**config.mk**
```make
export PLATFORM = asap7
export DESIGN_NAME = genius_key_reader
export DESIGN_NICKNAME = d
export VERILOG_FILES = /design/src/rtl/genius_pkg.sv /design/src/rtl/genius_key_reader_debouncer.sv /design/src/rtl/genius_key_reader.sv
export SDC_FILE = /design/constraint.sdc
export NUM_CORES = 1
export LEC_CHECK = 0
export BUFFER_PORTS_ARGS = -buffer_cell BUFx2_ASAP7_75t_R
export CELL_PAD_IN_SITES_DETAIL_PLACEMENT = 2
export CELL_PAD_IN_SITES_GLOBAL_PLACEMENT = 2
export CORE_ASPECT_RATIO = 0.75
export CORE_MARGIN = 1
export CORE_UTILIZATION = 28
export CORNER = TC
export CTS_BUF_LIST = BUFx8_ASAP7_75t_R
export CTS_CLUSTER_SIZE = 40
export DETAILED_ROUTE_END_ITERATION = 8
export GPL_ROUTABILITY_DRIVEN = 0
export PLACE_DENSITY_LB_ADDON = 0.05
export SLEW_MARGIN = 20
export SYNTH_ARGS = -nofsm -noshare
export SYNTH_HDL_FRONTEND = slang
export SYNTH_HIERARCHICAL = 1
export SYNTH_MINIMUM_KEEP_SIZE = 0
export SYNTH_SLANG_ARGS = --single-unit
export TNS_END_PERCENT = 20
```
**constraint.sdc**
```tcl
# times in ps, capacitances in fF
create_clock -name clock -period 635 [get_ports clock]
set_input_delay 127 -clock clock [delete_from_list [all_inputs] [get_ports clock]]
set_output_delay 127 -clock clock [all_outputs]
set_load 0.5 [all_outputs]
```
**src/rtl/genius_pkg.sv**
```systemverilog
// Shared key codes, FSM encodings and default timing for the Genius key reader.
package genius_pkg;

    typedef enum logic [1:0] {
        GREEN  = 2'd0,
        RED    = 2'd1,
        YELLOW = 2'd2,
        BLUE   = 2'd3
    } key_code_e;

    typedef enum logic [1:0] {
        S_IDLE,
        S_WAIT_PRESS,
        S_WAIT_REL,
        S_DONE
    } state_e;

    localparam int DEF_DEBOUNCE_CYC = 1_000_000;
    localparam int DEF_TIMEOUT_CYC  = 250_000_000;
    localparam int DEF_AW           = 4;

    // Lowest pressed index wins; only meaningful as a colour when one key is down.
    function automatic logic [1:0] key_enc(input logic [3:0] k);
        key_enc = 2'd0;
        for (int i = 3; i >= 0; i--) begin
            if (k[i]) key_enc = 2'(i);
        end
    endfunction

endpackage

```
**src/rtl/genius_key_reader_debouncer.sv**
```systemverilog
// One pushbutton: 2-FF synchroniser plus stable-level counter.
module key_debouncer
    import genius_pkg::*;
#(
    parameter int DEBOUNCE_CYC = DEF_DEBOUNCE_CYC
) (
    input  logic clock,
    input  logic reset_i,
    input  logic key_n_i,
    output logic pressed_o
);

    localparam int CW = $clog2(DEBOUNCE_CYC + 1);

    logic          sync1_q;
    logic          sync2_q;
    logic          level_q;
    logic [CW-1:0] cnt_q;

    always_ff @(posedge clock) begin
        if (!reset_i) begin
            sync1_q <= 1'b1;
            sync2_q <= 1'b1;
            level_q <= 1'b1;
            cnt_q   <= '0;
        end else begin
            sync1_q <= key_n_i;
            sync2_q <= sync1_q;
            if (sync2_q == level_q) begin
                cnt_q <= '0;
            end else if (cnt_q == CW'(DEBOUNCE_CYC - 1)) begin
                level_q <= sync2_q;
                cnt_q   <= '0;
            end else begin
                cnt_q <= cnt_q + 1'b1;
            end
        end
    end

    assign pressed_o = ~level_q;

endmodule

```
**src/rtl/genius_key_reader.sv**
```systemverilog
// Genius player-reply reader: debounced KEY presses checked against the stored sequence.
// Optional GENIUS_KEY_ECHO_EN adds led_echo_o with the debounced pressed keys.
module genius_key_reader
    import genius_pkg::*;
#(
    parameter int DEBOUNCE_CYC = DEF_DEBOUNCE_CYC,
    parameter int TIMEOUT_CYC  = DEF_TIMEOUT_CYC,
    parameter int AW           = DEF_AW
) (
    input  logic          clock,
    input  logic          reset_i,
    input  logic [3:0]    KEY_i,
    input  logic          start_i,
    input  logic [AW:0]   len_i,
    input  logic [1:0]    exp_code_i,
    output logic [AW-1:0] rd_addr_o,
    output logic [1:0]    key_code_o,
    output logic          match_o,
    output logic          miss_o,
    output logic          end_User_o,
    output logic          end_time_o,
    output logic          busy_o
`ifdef GENIUS_KEY_ECHO_EN
    ,
    output logic [3:0]    led_echo_o
`endif
);

    localparam int TW = $clog2(TIMEOUT_CYC + 1);

    logic [3:0]    pressed;
    logic [3:0]    prev_q;
    state_e        state_q;
    logic [AW:0]   len_q;
    logic [AW:0]   cnt_q;
    logic [TW-1:0] timer_q;
    logic [1:0]    key_code_q;
    logic          match_q;
    logic          miss_q;
    logic          end_user_q;
    logic          end_time_q;

    for (genvar g = 0; g < 4; g++) begin : g_db
        key_debouncer #(
            .DEBOUNCE_CYC(DEBOUNCE_CYC)
        ) u_db (
            .clock    (clock),
            .reset_i  (reset_i),
            .key_n_i  (KEY_i[g]),
            .pressed_o(pressed[g])
        );
    end

    logic       press_ev;
    logic [1:0] code_d;
    logic       good_d;

    // A press is only the all-released -> any-pressed transition.
    assign press_ev = ~|prev_q & |pressed;
    assign code_d   = key_enc(pressed);
    assign good_d   = $onehot(pressed) && (code_d == exp_code_i);

    always_ff @(posedge clock) begin
        if (!reset_i) begin
            state_q    <= S_IDLE;
            prev_q     <= '0;
            len_q      <= '0;
            cnt_q      <= '0;
            timer_q    <= '0;
            key_code_q <= '0;
            match_q    <= 1'b0;
            miss_q     <= 1'b0;
            end_user_q <= 1'b0;
            end_time_q <= 1'b0;
        end else begin
            prev_q  <= pressed;
            match_q <= 1'b0;
            miss_q  <= 1'b0;
            unique case (state_q)
                S_IDLE: begin
                    if (start_i) begin
                        len_q      <= len_i;
                        cnt_q      <= '0;
                        timer_q    <= '0;
                        end_time_q <= 1'b0;
                        if (len_i == '0) begin
                            end_user_q <= 1'b1;
                            state_q    <= S_DONE;
                        end else begin
                            end_user_q <= 1'b0;
                            state_q    <= S_WAIT_PRESS;
                        end
                    end
                end
                S_WAIT_PRESS: begin
                    if (press_ev) begin
                        key_code_q <= code_d;
                        if (good_d) begin
                            match_q <= 1'b1;
                            cnt_q   <= cnt_q + 1'b1;
                            timer_q <= '0;
                            state_q <= S_WAIT_REL;
                        end else begin
                            miss_q  <= 1'b1;
                            state_q <= S_IDLE;
                        end
                    end else if (timer_q == TW'(TIMEOUT_CYC - 1)) begin
                        end_time_q <= 1'b1;
                        state_q    <= S_IDLE;
                    end else begin
                        timer_q <= timer_q + 1'b1;
                    end
                end
                S_WAIT_REL: begin
                    if (pressed == '0) begin
                        timer_q <= '0;
                        if (cnt_q == len_q) begin
                            end_user_q <= 1'b1;
                            state_q    <= S_DONE;
                        end else begin
                            state_q <= S_WAIT_PRESS;
                        end
                    end
                end
                S_DONE: state_q <= S_IDLE;
                default: state_q <= S_IDLE;
            endcase
        end
    end

    assign rd_addr_o  = cnt_q[AW-1:0];
    assign key_code_o = key_code_q;
    assign match_o    = match_q;
    assign miss_o     = miss_q;
    assign end_User_o = end_user_q;
    assign end_time_o = end_time_q;
    assign busy_o     = (state_q != S_IDLE);
`ifdef GENIUS_KEY_ECHO_EN
    assign led_echo_o = pressed;
`endif

endmodule

```
**Word-level counts from Yosys, hierarchy flattened**

Index checks and enable logic that the tools add are counted.

- Equal/unequal tests: 25
- Reductions and logical operators: 27
- $add $sub $neg: 9
- Bitwise operators: 10
- Multiplexer cells: 33

Operators by type and width:

| operator | count |
|---|---|
| $mux W28 | 5 |
| $pmux W28 S3 | 1 |
| $add A20 B1 Y20 const B | 4 |
| $eq A20 B20 Y1 const B | 4 |
| $add A28 B1 Y28 const B | 1 |
| $eq A28 B28 Y1 const B | 1 |
| $mux W2 | 11 |
| $mux W5 | 3 |
| $ne A2 B2 Y1 const B | 7 |
| $reduce_and A2 Y1 | 6 |
| $reduce_and A4 Y1 | 3 |
| $reduce_or A3 Y1 | 4 |
| $pmux W5 S2 | 1 |
| $mux W1 | 9 |
| $ne A3 B3 Y1 const B | 3 |
| $not A1 Y1 | 9 |
| $pmux W2 S4 | 1 |
| $reduce_or A4 Y1 | 2 |
| $reduce_and A3 Y1 | 2 |
| $reduce_bool A2 Y1 | 3 |
| $add A5 B1 Y5 const B | 1 |
| $eq A5 B5 Y1 | 1 |
| $logic_not A5 Y1 | 1 |
| $reduce_and A5 Y1 | 1 |
| other kinds (14) | 20 |

- Bits of input ports: 14
- Register bits: 142
- Logic and storage cells: 130
- Output and inout port bits: 11

**Logic depth before layout (Yosys ltp)**

Gate-level depths: netlist of the first run.

- Depth after elaboration: 9
- Mapped depth: 9

**Cells and area by module**

The synthesis of the first run kept the hierarchy.

By module, submodules not included:

| module | instances | area each (um^2) | cells each | sequential area each (um^2) |
|---|---|---|---|---|
| key_debouncer at g_db[0].u_db ... | 3 | 14.740 | 101 | 6.707 |
| genius_key_reader | 1 | 40.532 | 343 | 14.580 |
| key_debouncer at g_db[3].u_db | 1 | 14.274 | 103 | 6.707 |

**Least setup slack after synthesis of the first run**

No wires, ideal clock.

- Kind: flip-flop to flip-flop
- Start: register timer_q[4]
- End: register timer_q[20]
- Path slack: 285.9 ps
- Period minus slack after synthesis: 349.1 ps
- Cell stages (with the launch flop): 10
- Data arrival time: 332.1 ps
- Setup time: 17.0 ps
- Required time: 618.0 ps
- Cells stage by stage: DFFHQNx1 OR5x1 BUFx3 OR5x1 OR3x1 NOR2x2 OA31x2 BUFx6f AO21x1 AO21x2

- Word-level cells in the longest chain between the ends: 4

Ends and longest elaborated chain:

| item | line | source |
|---|---|---|
| from (decl) | genius_key_reader.sv:36 | `logic [TW-1:0] timer_q;` |
| from (signal assigned) | genius_key_reader.sv:111 | `timer_q <= timer_q + 1'b1;` |
| $add A28 B1 Y28 | genius_key_reader.sv:111 |  |
| $mux W28 | genius_key_reader.sv:107 | `end else if (timer_q == TW'(TIMEOUT_CYC - 1)) begin` |
| $mux W28 | genius_key_reader.sv:96 | `if (press_ev) begin` |
| $pmux W28 S3 | genius_key_reader.sv:79 | `unique case (state_q)` |

Parallel ways exist; a longest one is shown, timed or not. The select of a mux whose other input is x is not followed.
A chain may end at the register's enable or synchronous reset.

**Worst setup path in the final report of the first run**

- Start: register timer_q[4]
- End: register timer_q[1]

- Word-level cells in the longest chain between the ends: 3

Ends and longest elaborated chain:

| item | line |
|---|---|
| $eq A28 B28 Y1 | genius_key_reader.sv:107 |
| $ne A3 B3 Y1 (no source line) | -- |
| $reduce_and A5 Y1 (no source line) | -- |

Every way passes these cells.

==> flow_summary.yaml, run 1 <==
clocking:
  tritoncts: "done"
  cts_buffers: 17
  clock_path_buffers: 2
  clk_pin_slew_worst_paths_ps: 17
  cts_sinks: 142
  cts_max_level: 4
  cts_setup_buffers: 0
  clk_latency_ps: 65
  cts_resized: 0
  postCtsHoldBufs: 0
  root_buffer: "BUFx8"
route:
  first_iter_violations: 141
  routedWlPerCell_um: 2.25
  wirelength_mm: 2.02
  ant_nets: 0
  drt_pass1_iterations: 3
  drc: 0
  vias: 6399
  vias_per_cell: 7.13
worst_setup_path:
  end_kind: "register"
  crit_fanout: 19
  critPathArrivalTime_ps: 435
  regToRegEndpoint: "timer_q[1]$_SDFFE_PN0P_"
  r2r-start: "timer_q[4]$_SDFFE_PN0P_"
  reg2reg_slack_ps: 253
  r2r_cells: 7
  crit_type: "reg2reg"
  cp-start-kind: "register"
  crit_required_ps: 687
finish:
  fin_area_um2: 106
  areaGrowthSynthToFinish_pct: 7.41
  drive_gt1_share_pct: 27.8
  layout_commonest_cell: "DFFHQNx1"
  n_fill_cell: 1798
  finalNetCount: 779
  final_cell_mix: "142 x DFFHQNx1, 81 x INVx1, 61 x NAND2x1"
  final_util_pct: 30.3
  antenna-diode-count: 0
floorplan:
  rows: 60
  io_pins: 25
  core_um2: 351
  start_util_pct: 28.2
  fp.dieH_um: 18.3
  die_area_um2: 434
  die_w_um: 23.7
sta:
  setup-violations-final: 0
  fin_crit_sh_pct: 60.2
  rsz0062_at_grt: "false"
  skew_ps: 4.27
  worst_pin_slew_ps: 168
  slew_viol_final: 0
  fin_setup_tns_ps: 0
  hold_viol_final: 0
  min_period_ps: 382
  slew_headroom_pct: 47.5
  fmax_mhz: 2620
place:
  dp_hpwl_mm: 1.45
  place_area_um2: 102
  io_buffers: 24
logic_synthesis:
  synth-seq-cells: 142
  syn-cell-area_um2: 99.0
  synth_seq_area_share_pct: 41.8
  ys.warnings.count: 36
  synthCells: 749
  yosysUniqueCellTypes: 40
  syn_nets: 763
  synth.avg_cell_area_um2: 0.132
pwr:
  powerDensity_mw_per_mm2: 5060
  power_mw: 0.539
  leakagePower_nw: 98.4
  ir_drop_mv: 1.81
global_routing:
  globalRouteTotalUtil_pct: 5.84
  grt_max_degree: 41
  overflow: 0
  grt_pass1_vias: 6468
  grt_first_pass_wirelength_mm: 3.27
worst_hold_path:
  worstHoldStart: "g_db[2].u_db/sync1_q$_SDFF_PN1_"
  hold_depth: 1
  hold_path.class: "reg2reg"
  hold_path_end: "g_db[2].u_db/sync2_q$_SDFF_PN1_"
run:
  drv_cap: 0
run_status:
  outcome: "completed"
-- how the worst max path moves through the flow --
stage	endpoint	slack, ps	startpoint
after floorplan	timer_q[20]$_SDFFE_PN0P_	286	timer_q[4]$_SDFFE_PN0P_
after global placement	cnt_q[3]$_SDFFE_PN0P_	230	start_i
after detailed placement	cnt_q[3]$_SDFFE_PN0P_	223	start_i
after CTS	timer_q[1]$_SDFFE_PN0P_	250	timer_q[4]$_SDFFE_PN0P_
after global routing	timer_q[23]$_SDFFE_PN0P_	236	g_db[3].u_db/level_q$_SDFFE_PN1P_
final	timer_q[1]$_SDFFE_PN0P_	253	timer_q[4]$_SDFFE_PN0P_
-- flip-flops by register name (all words and copies together), names as in the netlist, 2 cells and up --
signal / cells
g_db.u_db/sync1_q: 4
cnt_q: 5
prev_q: 4
timer_q: 28
len_q: 5
key_code_o: 2
g_db.u_db/level_q: 4
state_q: 2
g_db.u_db/cnt_q: 80
g_db.u_db/sync2_q: 4
-- kinds of logic after synthesis --
group,after synthesis,share of synthesized area (%)
simple gates,358,35.0
compound gates,112,12.4
buf+inv,109,6.21
flops,142,41.8
xor+xnor,28,4.59
-- cell usage after synthesis --
cell        n  share of area, %
NOR2x2      4              0.59
BUFx6f      7               1.0
AO31x2      1              0.24
BUFx3       4              0.35
AND3x1     56               4.9
AND2x2     25               2.2
OR4x2       2              0.24
AO32x1      2              0.24
OA21x2     10               1.0
OAI21x1    30               3.5
OR4x1      34               3.5
BUFx2      17               1.3
XNOR2x2    10               1.6
AND4x2      3              0.35
AND2x4     19               2.8
AO211x2     1              0.24
OA211x2    17               2.0
NAND3x1     2              0.32
AOI22x1     1              0.15
AND5x1      7              0.82
XOR2x2     14               2.3
NAND2x1    61               5.4
DFFHQNx1  142                42
OR3x2       3              0.31
AOI21x1     3              0.35
AND4x1     22               2.3
INVx1      81               3.6
AND3x2     17               1.8
XNOR2x1     4              0.71
OR5x2       1              0.13
OR2x2      26               2.3
OR5x1      13               1.5
AO21x2      4              0.41
NOR2x1     19               1.7
OAI22x1     1              0.15
AO21x1     39               3.4
OA222x2     1              0.18
OR3x1      44               3.9
AOI211x1    1              0.18
OA31x2      1              0.22
-- worst max-delay path, cell delays in order (launching register included) --
cell and delay, ps:
DFFHQNx1 63, OR5x1 75, OR5x1 57, OR3x1 41, NOR2x2 16, OA31x2 60
OR2x2 37, AO21x1 18
-- metrics by stage --
| step | setup WS, ps | cells | hold slack (ps) |
|---|---|---|---|
| global placement | 230 | 866 | 46.9 |
| finish | 253 | 898 | 43.8 |
| floorplan | 286 | 749 | 45.1 |
| CTS | 250 | 898 | 45.0 |
| detailed placement | 223 | 866 | 46.5 |
| global route | 236 | 898 | 44.9 |
-- where the power goes --
group          internal (mW)  switching [mW]  total, mW  leakage, nW
clock network          0.110           0.110      0.220         5.75
registers              0.270         0.00445      0.275         31.1
logic                 0.0200          0.0236     0.0437         61.6
-- routing by layer --
| layer | GRT usage (%) | wire [µm] | part of all wire [%] | vias to the layer above |
|---|---|---|---|---|
| M1 | - | - | - | 2623 |
| M2 | 14.7 | 1010 | 50 | 3627 |
| M3 | 10.4 | 903 | 45 | 117 |
| M4 | 1.98 | 65 | 3.2 | 32 |
| M5 | 1.61 | 41 | 2.0 | 0 |
| M6 | 0 | 0 | 0 | 0 |
| M7 | 0 | 0 | 0 | - |
-- area by class of cell --
type | instances | area, µm² | share of cell area [%]
Inverter | 81 | 3.54 | 3.33
Tap cell | 120 | 3.50 | 3.29
Clock buffer | 19 | 3.32 | 3.13
Multi-Input combinational cell | 498 | 51.5 | 48.4
Timing Repair Buffer | 25 | 1.84 | 1.73
Sequential cell | 142 | 41.4 | 38.9
Clock inverter | 13 | 1.28 | 1.21
Note: power is estimated with default switching activity, not from simulation.
==> inputs of run 2 (changes only) <==
- clock period: 635 -> 380 ps (I/O delays scaled with it)
==> run 2 against run 1 <==
Combinational power rose by 82%. Final cell count rose by 1.7%. Final area rose by 1.2%. Critical path depth did not move. Flip-flop and latch count did not move. Core utilization rose by 0.37 points. Highest routed layer unchanged.
==> flow_summary.yaml, run 2 (same netlist as run 1, synthesis figures left out) <==
floorplan:
  fp.dieH_um: 18.3
  start_util_pct: 28.2
  core_um2: 351
  rows: 60
  io_pins: 25
  die_w_um: 23.7
  die_area_um2: 434
route:
  ant_nets: 0
  wirelength_mm: 2.06
  first_iter_violations: 167
  vias_per_cell: 7.10
  drt_pass1_iterations: 3
  vias: 6479
  drc: 0
  routedWlPerCell_um: 2.25
clocking:
  root_buffer: "BUFx8"
  clk_pin_slew_worst_paths_ps: 17
  cts_max_level: 4
  cts_buffers: 17
  cts_sinks: 142
  clock_path_buffers: 2
  clk_latency_ps: 65
  cts_resized: 0
  cts_setup_buffers: 0
  postCtsHoldBufs: 0
  tritoncts: "done"
finish:
  finalNetCount: 794
  regMostFlops: "g_db.u_db/cnt_q"
  drive_gt1_share_pct: 29.0
  final_util_pct: 30.7
  fin_area_um2: 108
  areaGrowthSynthToFinish_pct: 8.70
  top_regs: "g_db.u_db/cnt_q x80, timer_q x28"
  antenna-diode-count: 0
  largest_register_ffs: 80
  final_cell_mix: "142 x DFFHQNx1, 82 x INVx1, 61 x NAND2x1"
  layout_commonest_cell: "DFFHQNx1"
worst_setup_path:
  r2r-start: "timer_q[4]$_SDFFE_PN0P_"
  end_kind: "register"
  crit_top_cell: "OR5x1"
  path_cells: "OR5x1 -> OR5x1 -> OR3x1 -> NOR2x2 -> OA31x2 -> AO21x1 -> AO21x2"
  critPathArrivalTime_ps: 407
  cp-start-kind: "register"
  reg2reg_slack_ps: 24
  cpLargestDelayFamily: "simple AND/OR/NAND/NOR gates"
  crit_fanout: 19
  regToRegEndpoint: "timer_q[23]$_SDFFE_PN0P_"
  r2r_cells: 7
  crit_required_ps: 432
  path_buf_inv: 0
  crit_path_top_delay_cell: "DFFHQNx1"
  slowest_delay_ps: 64
  crit_type: "reg2reg"
sta:
  slew_viol_final: 0
  hold_viol_final: 0
  worst_pin_slew_ps: 92.8
  whs_ps: 28.3
  skew_ps: 5.00
  fin_setup_tns_ps: 0
  fin_crit_sh_pct: 93.6
  fmax_mhz: 2810
  min_period_ps: 356
  rsz0062_at_grt: "false"
  slew_headroom_pct: 71.0
  finalWorstSetupSlack_ps: 24.4
  setup-violations-final: 0
global_routing:
  globalRouteTotalUtil_pct: 6.01
  grt_max_degree: 25
  overflow: 0
  grt_pass1_vias: 6651
  grt_first_pass_wirelength_mm: 3.36
worst_hold_path:
  worstHoldStart: "KEY_i[0]"
  hold_depth: 3
  hold_path_end: "g_db[0].u_db/sync1_q$_SDFF_PN1_"
  hold_path.class: "in2reg"
run_status:
  outcome: "completed"
place:
  place_area_um2: 103
  place_ws_ps: 22.4
  dp_hpwl_mm: 1.49
  io_buffers: 24
run:
  drv_cap: 0
pwr:
  leakagePower_nw: 101
  powerDensity_mw_per_mm2: 8450
  ir_drop_mv: 3.06
==> run 2: cell count changes in the layout (fill, tap and decap cells not counted) <==
cell	previous run	this run
INVx1	81	82
INVx2	3	4
BUFx3	1	14
CKINVDCx5p33	1	0
BUFx6f	0	2
BUFx8	19	21
INVx3	4	3
INVx5	4	2
==> run 2: report_power, final <==
group | total (mW) | internal [mW] | switching, mW
sequential | 0.457 | 0.451 | 0.00510
combinational | 0.0795 | 0.0366 | 0.0429
clock | 0.374 | 0.197 | 0.177
==> run 2: per-stage QoR <==
| stage | instances | total power [mW] |
|---|---|---|
| 2_1_floorplan | 749 | 0.537 |
| 3_3_place_gp | 881 | 0.552 |
| 3_5_place_dp | 881 | 0.552 |
| 4_1_cts | 913 | 0.920 |
| 5_1_grt | 913 | 0.939 |
| 6_report | 913 | 0.910 |
==> run 2: layout make-up <==
type,instances,area (µm²)
multi-input cells,498,51.5
fillers,1861,243
well taps,120,3.50
inverters,81,3.54
clock buffers,21,3.67
flip-flops and latches,142,41.4
clock inverters,11,0.787
repair buffers,40,3.27
==> run 2: worst max-delay path by stage <==
stage                                       start                  endpoint  cells past startpoint
final                     timer_q[4]$_SDFFE_PN0P_  timer_q[23]$_SDFFE_PN0P_                      7
after global placement    timer_q[4]$_SDFFE_PN0P_   timer_q[1]$_SDFFE_PN0P_                      7
after CTS                 timer_q[4]$_SDFFE_PN0P_  timer_q[23]$_SDFFE_PN0P_                      7
after detailed placement  timer_q[4]$_SDFFE_PN0P_  timer_q[10]$_SDFFE_PN0P_                      7
after floorplan           timer_q[4]$_SDFFE_PN0P_  timer_q[20]$_SDFFE_PN0P_                      9
after global routing      timer_q[4]$_SDFFE_PN0P_  timer_q[23]$_SDFFE_PN0P_                      7
==> run 2: layer usage <==
layer	share of wire, %	GRT usage [%]	wire length (µm)	up-vias
M1	-	-	-	2655
M2	49	15.0	1000	3668
M3	46	11.0	947	125
M4	3.8	2.03	78	31
M5	1.5	1.44	31	0
M6	0	0	0	0
M7	0	0	0	-
==> run 2: worst reg2reg max path, delay by kind of cell, from the launching register on <==
family | cells | stage delay [ps]
and+or+nand+nor | 4 | 165
DFF | 1 | 64
AOI/OAI and AO/OA | 3 | 114
==> inputs of run 3 (changes only) <==
- clock period: 380 -> 350 ps (I/O delays scaled with it)
==> run 3 against run 2 <==
Critical path depth is 1 higher. Sequential share of layout area fell by 0.61 points. Final cell count grew 2.4%. Core utilization rose by 0.49 points. Via count is 1.4% higher. Count of clock-buffer cells in the layout is 2 lower. Sequential power is 8.3% higher. Combinational power rose by 14%. Wire length up 1.2%. Clock power rose by 3%. Final area increased by 1.6%. Critical endpoint is now timer_q[25]$_SDFFE_PN0P_. Largest power group unchanged.
==> flow_summary.yaml, run 3 (same netlist as run 1, synthesis figures left out) <==
floorplan:
  io_pins: 25
  rows: 60
  core_um2: 351
  die_w_um: 23.7
  start_util_pct: 28.2
  die_area_um2: 434
  fp.dieH_um: 18.3
route:
  first_iter_violations: 109
  routedWlPerCell_um: 2.23
  drt_pass1_iterations: 3
  vias: 6570
  drc: 0
  vias_per_cell: 7.03
  wirelength_mm: 2.08
  ant_nets: 0
worst_setup_path:
  path_buf_inv: 1
  crit_top_cell: "OR5x1"
  cp-start-kind: "register"
  crit_end: "timer_q[25]$_SDFFE_PN0P_"
  path_depth: 8
  crit_fanout: 12
  crit_start: "timer_q[3]$_SDFFE_PN0P_"
  regToRegEndpoint: "timer_q[25]$_SDFFE_PN0P_"
  r2r-start: "timer_q[3]$_SDFFE_PN0P_"
  crit_required_ps: 403
  path_cells: "OR5x1 -> OR5x1 -> OR3x1 -> NOR2x2 -> OA31x2 -> BUFx6f -> AO21x1 -> AO21x2"
  critPathArrivalTime_ps: 390
  r2r_cells: 8
  reg2reg_slack_ps: 13
  crit_type: "reg2reg"
  cpLargestDelayFamily: "simple AND/OR/NAND/NOR gates"
  slowest_delay_ps: 62
  crit_path_top_delay_cell: "DFFHQNx1"
  end_kind: "register"
finish:
  regMostFlops: "g_db.u_db/cnt_q"
  final_util_pct: 31.2
  finalNetCount: 816
  antenna-diode-count: 0
  areaGrowthSynthToFinish_pct: 10.5
  top_regs: "g_db.u_db/cnt_q x80, timer_q x28"
  final_cell_mix: "142 x DFFHQNx1, 82 x INVx1, 61 x NAND2x1"
  largest_register_ffs: 80
  drive_gt1_share_pct: 31.0
  layout_commonest_cell: "DFFHQNx1"
sta:
  rsz0062_at_grt: "false"
  worst_pin_slew_ps: 86.0
  hold_viol_final: 0
  slew_viol_final: 0
  skew_ps: 4.30
  setup-violations-final: 0
  fin_crit_sh_pct: 96.3
  fmax_mhz: 2970
  slew_headroom_pct: 73.1
  min_period_ps: 337
  fin_setup_tns_ps: 0
global_routing:
  grt_max_degree: 33
  grt_pass1_vias: 6697
  globalRouteTotalUtil_pct: 5.99
  grt_first_pass_wirelength_mm: 3.37
  overflow: 0
run:
  drv_cap: 0
pwr:
  ir_drop_mv: 5.63
  leakagePower_nw: 105
  powerDensity_mw_per_mm2: 8880
worst_hold_path:
  hold_path.class: "in2reg"
clocking:
  cts_max_level: 4
  cts_resized: 0
  tritoncts: "done"
  cts_setup_buffers: 0
  clock_path_buffers: 2
  cts_buffers: 17
  root_buffer: "BUFx8"
  postCtsHoldBufs: 0
  clk_latency_ps: 65
  clk_pin_slew_worst_paths_ps: 17
  cts_sinks: 142
run_status:
  outcome: "completed"
place:
  io_buffers: 24
  dp_hpwl_mm: 1.54
## run 3: area by class of cell
| class | instances | area (µm²) |
|---|---|---|
| clock buffer | 19 | 3.32 |
| sequential | 142 | 41.4 |
| fill | 1826 | 241 |
| clock inverter | 13 | 0.875 |
| inverter | 81 | 3.54 |
| multi-input combinational | 498 | 51.5 |
| tap | 120 | 3.50 |
| timing repair buffer | 62 | 5.25 |
## run 3: how the worst min path moves through the flow
stage / start / endpoint / slack, ps / depth (start not counted)
CTS: KEY_i[2] / g_db[2].u_db/sync1_q$_SDFF_PN1_ / 17 / 3
floorplan: g_db[0].u_db/sync1_q$_SDFF_PN1_ / g_db[0].u_db/sync2_q$_SDFF_PN1_ / 45 / 1
detailed placement: g_db[3].u_db/sync1_q$_SDFF_PN1_ / g_db[3].u_db/sync2_q$_SDFF_PN1_ / 46 / 1
global placement: g_db[3].u_db/sync1_q$_SDFF_PN1_ / g_db[3].u_db/sync2_q$_SDFF_PN1_ / 46 / 1
global route: KEY_i[2] / g_db[2].u_db/sync1_q$_SDFF_PN1_ / 16 / 3
finish: KEY_i[2] / g_db[2].u_db/sync1_q$_SDFF_PN1_ / 21 / 3
## run 3: through the flow
stage	power [mW]	hold slack, ps	setup WS [ps]	std cells	cell area (µm²)
2_1_floorplan	0.583	45.1	0.906	749	99.0
3_3_place_gp	0.603	46.4	5.89	903	105
3_5_place_dp	0.604	46.4	1.57	903	105
4_1_cts	0.983	17.2	3.94	935	109
5_1_grt	1.00	16.2	3.03	935	109
6_report	0.971	21.0	13.0	935	109
## run 3: metal layers
metal / up-vias / GRT usage, % / wire length (µm) / part of all wire [%]
M1: 2700 / - / - / -
M2: 3716 / 15.1 / 1030 / 50
M3: 131 / 11.0 / 945 / 45
M4: 23 / 2.01 / 71 / 3.4
M5: 0 / 1.33 / 31 / 1.5
M6: 0 / 0 / 0 / 0
M7: - / 0 / 0 / 0
## run 3: power breakdown
group,switching (mW),internal [mW]
sequential,0.00522,0.490
combinational,0.0478,0.0431
clock,0.190,0.195
total,0.243,0.728
## run 3: worst register-to-register path: stages, from the launching register on
cell and delay (ps):
DFFHQNx1 62, OR5x1 51, OR5x1 52, OR3x1 40, NOR2x2 16, OA31x2 35
BUFx6f 25, AO21x1 25, AO21x2 21
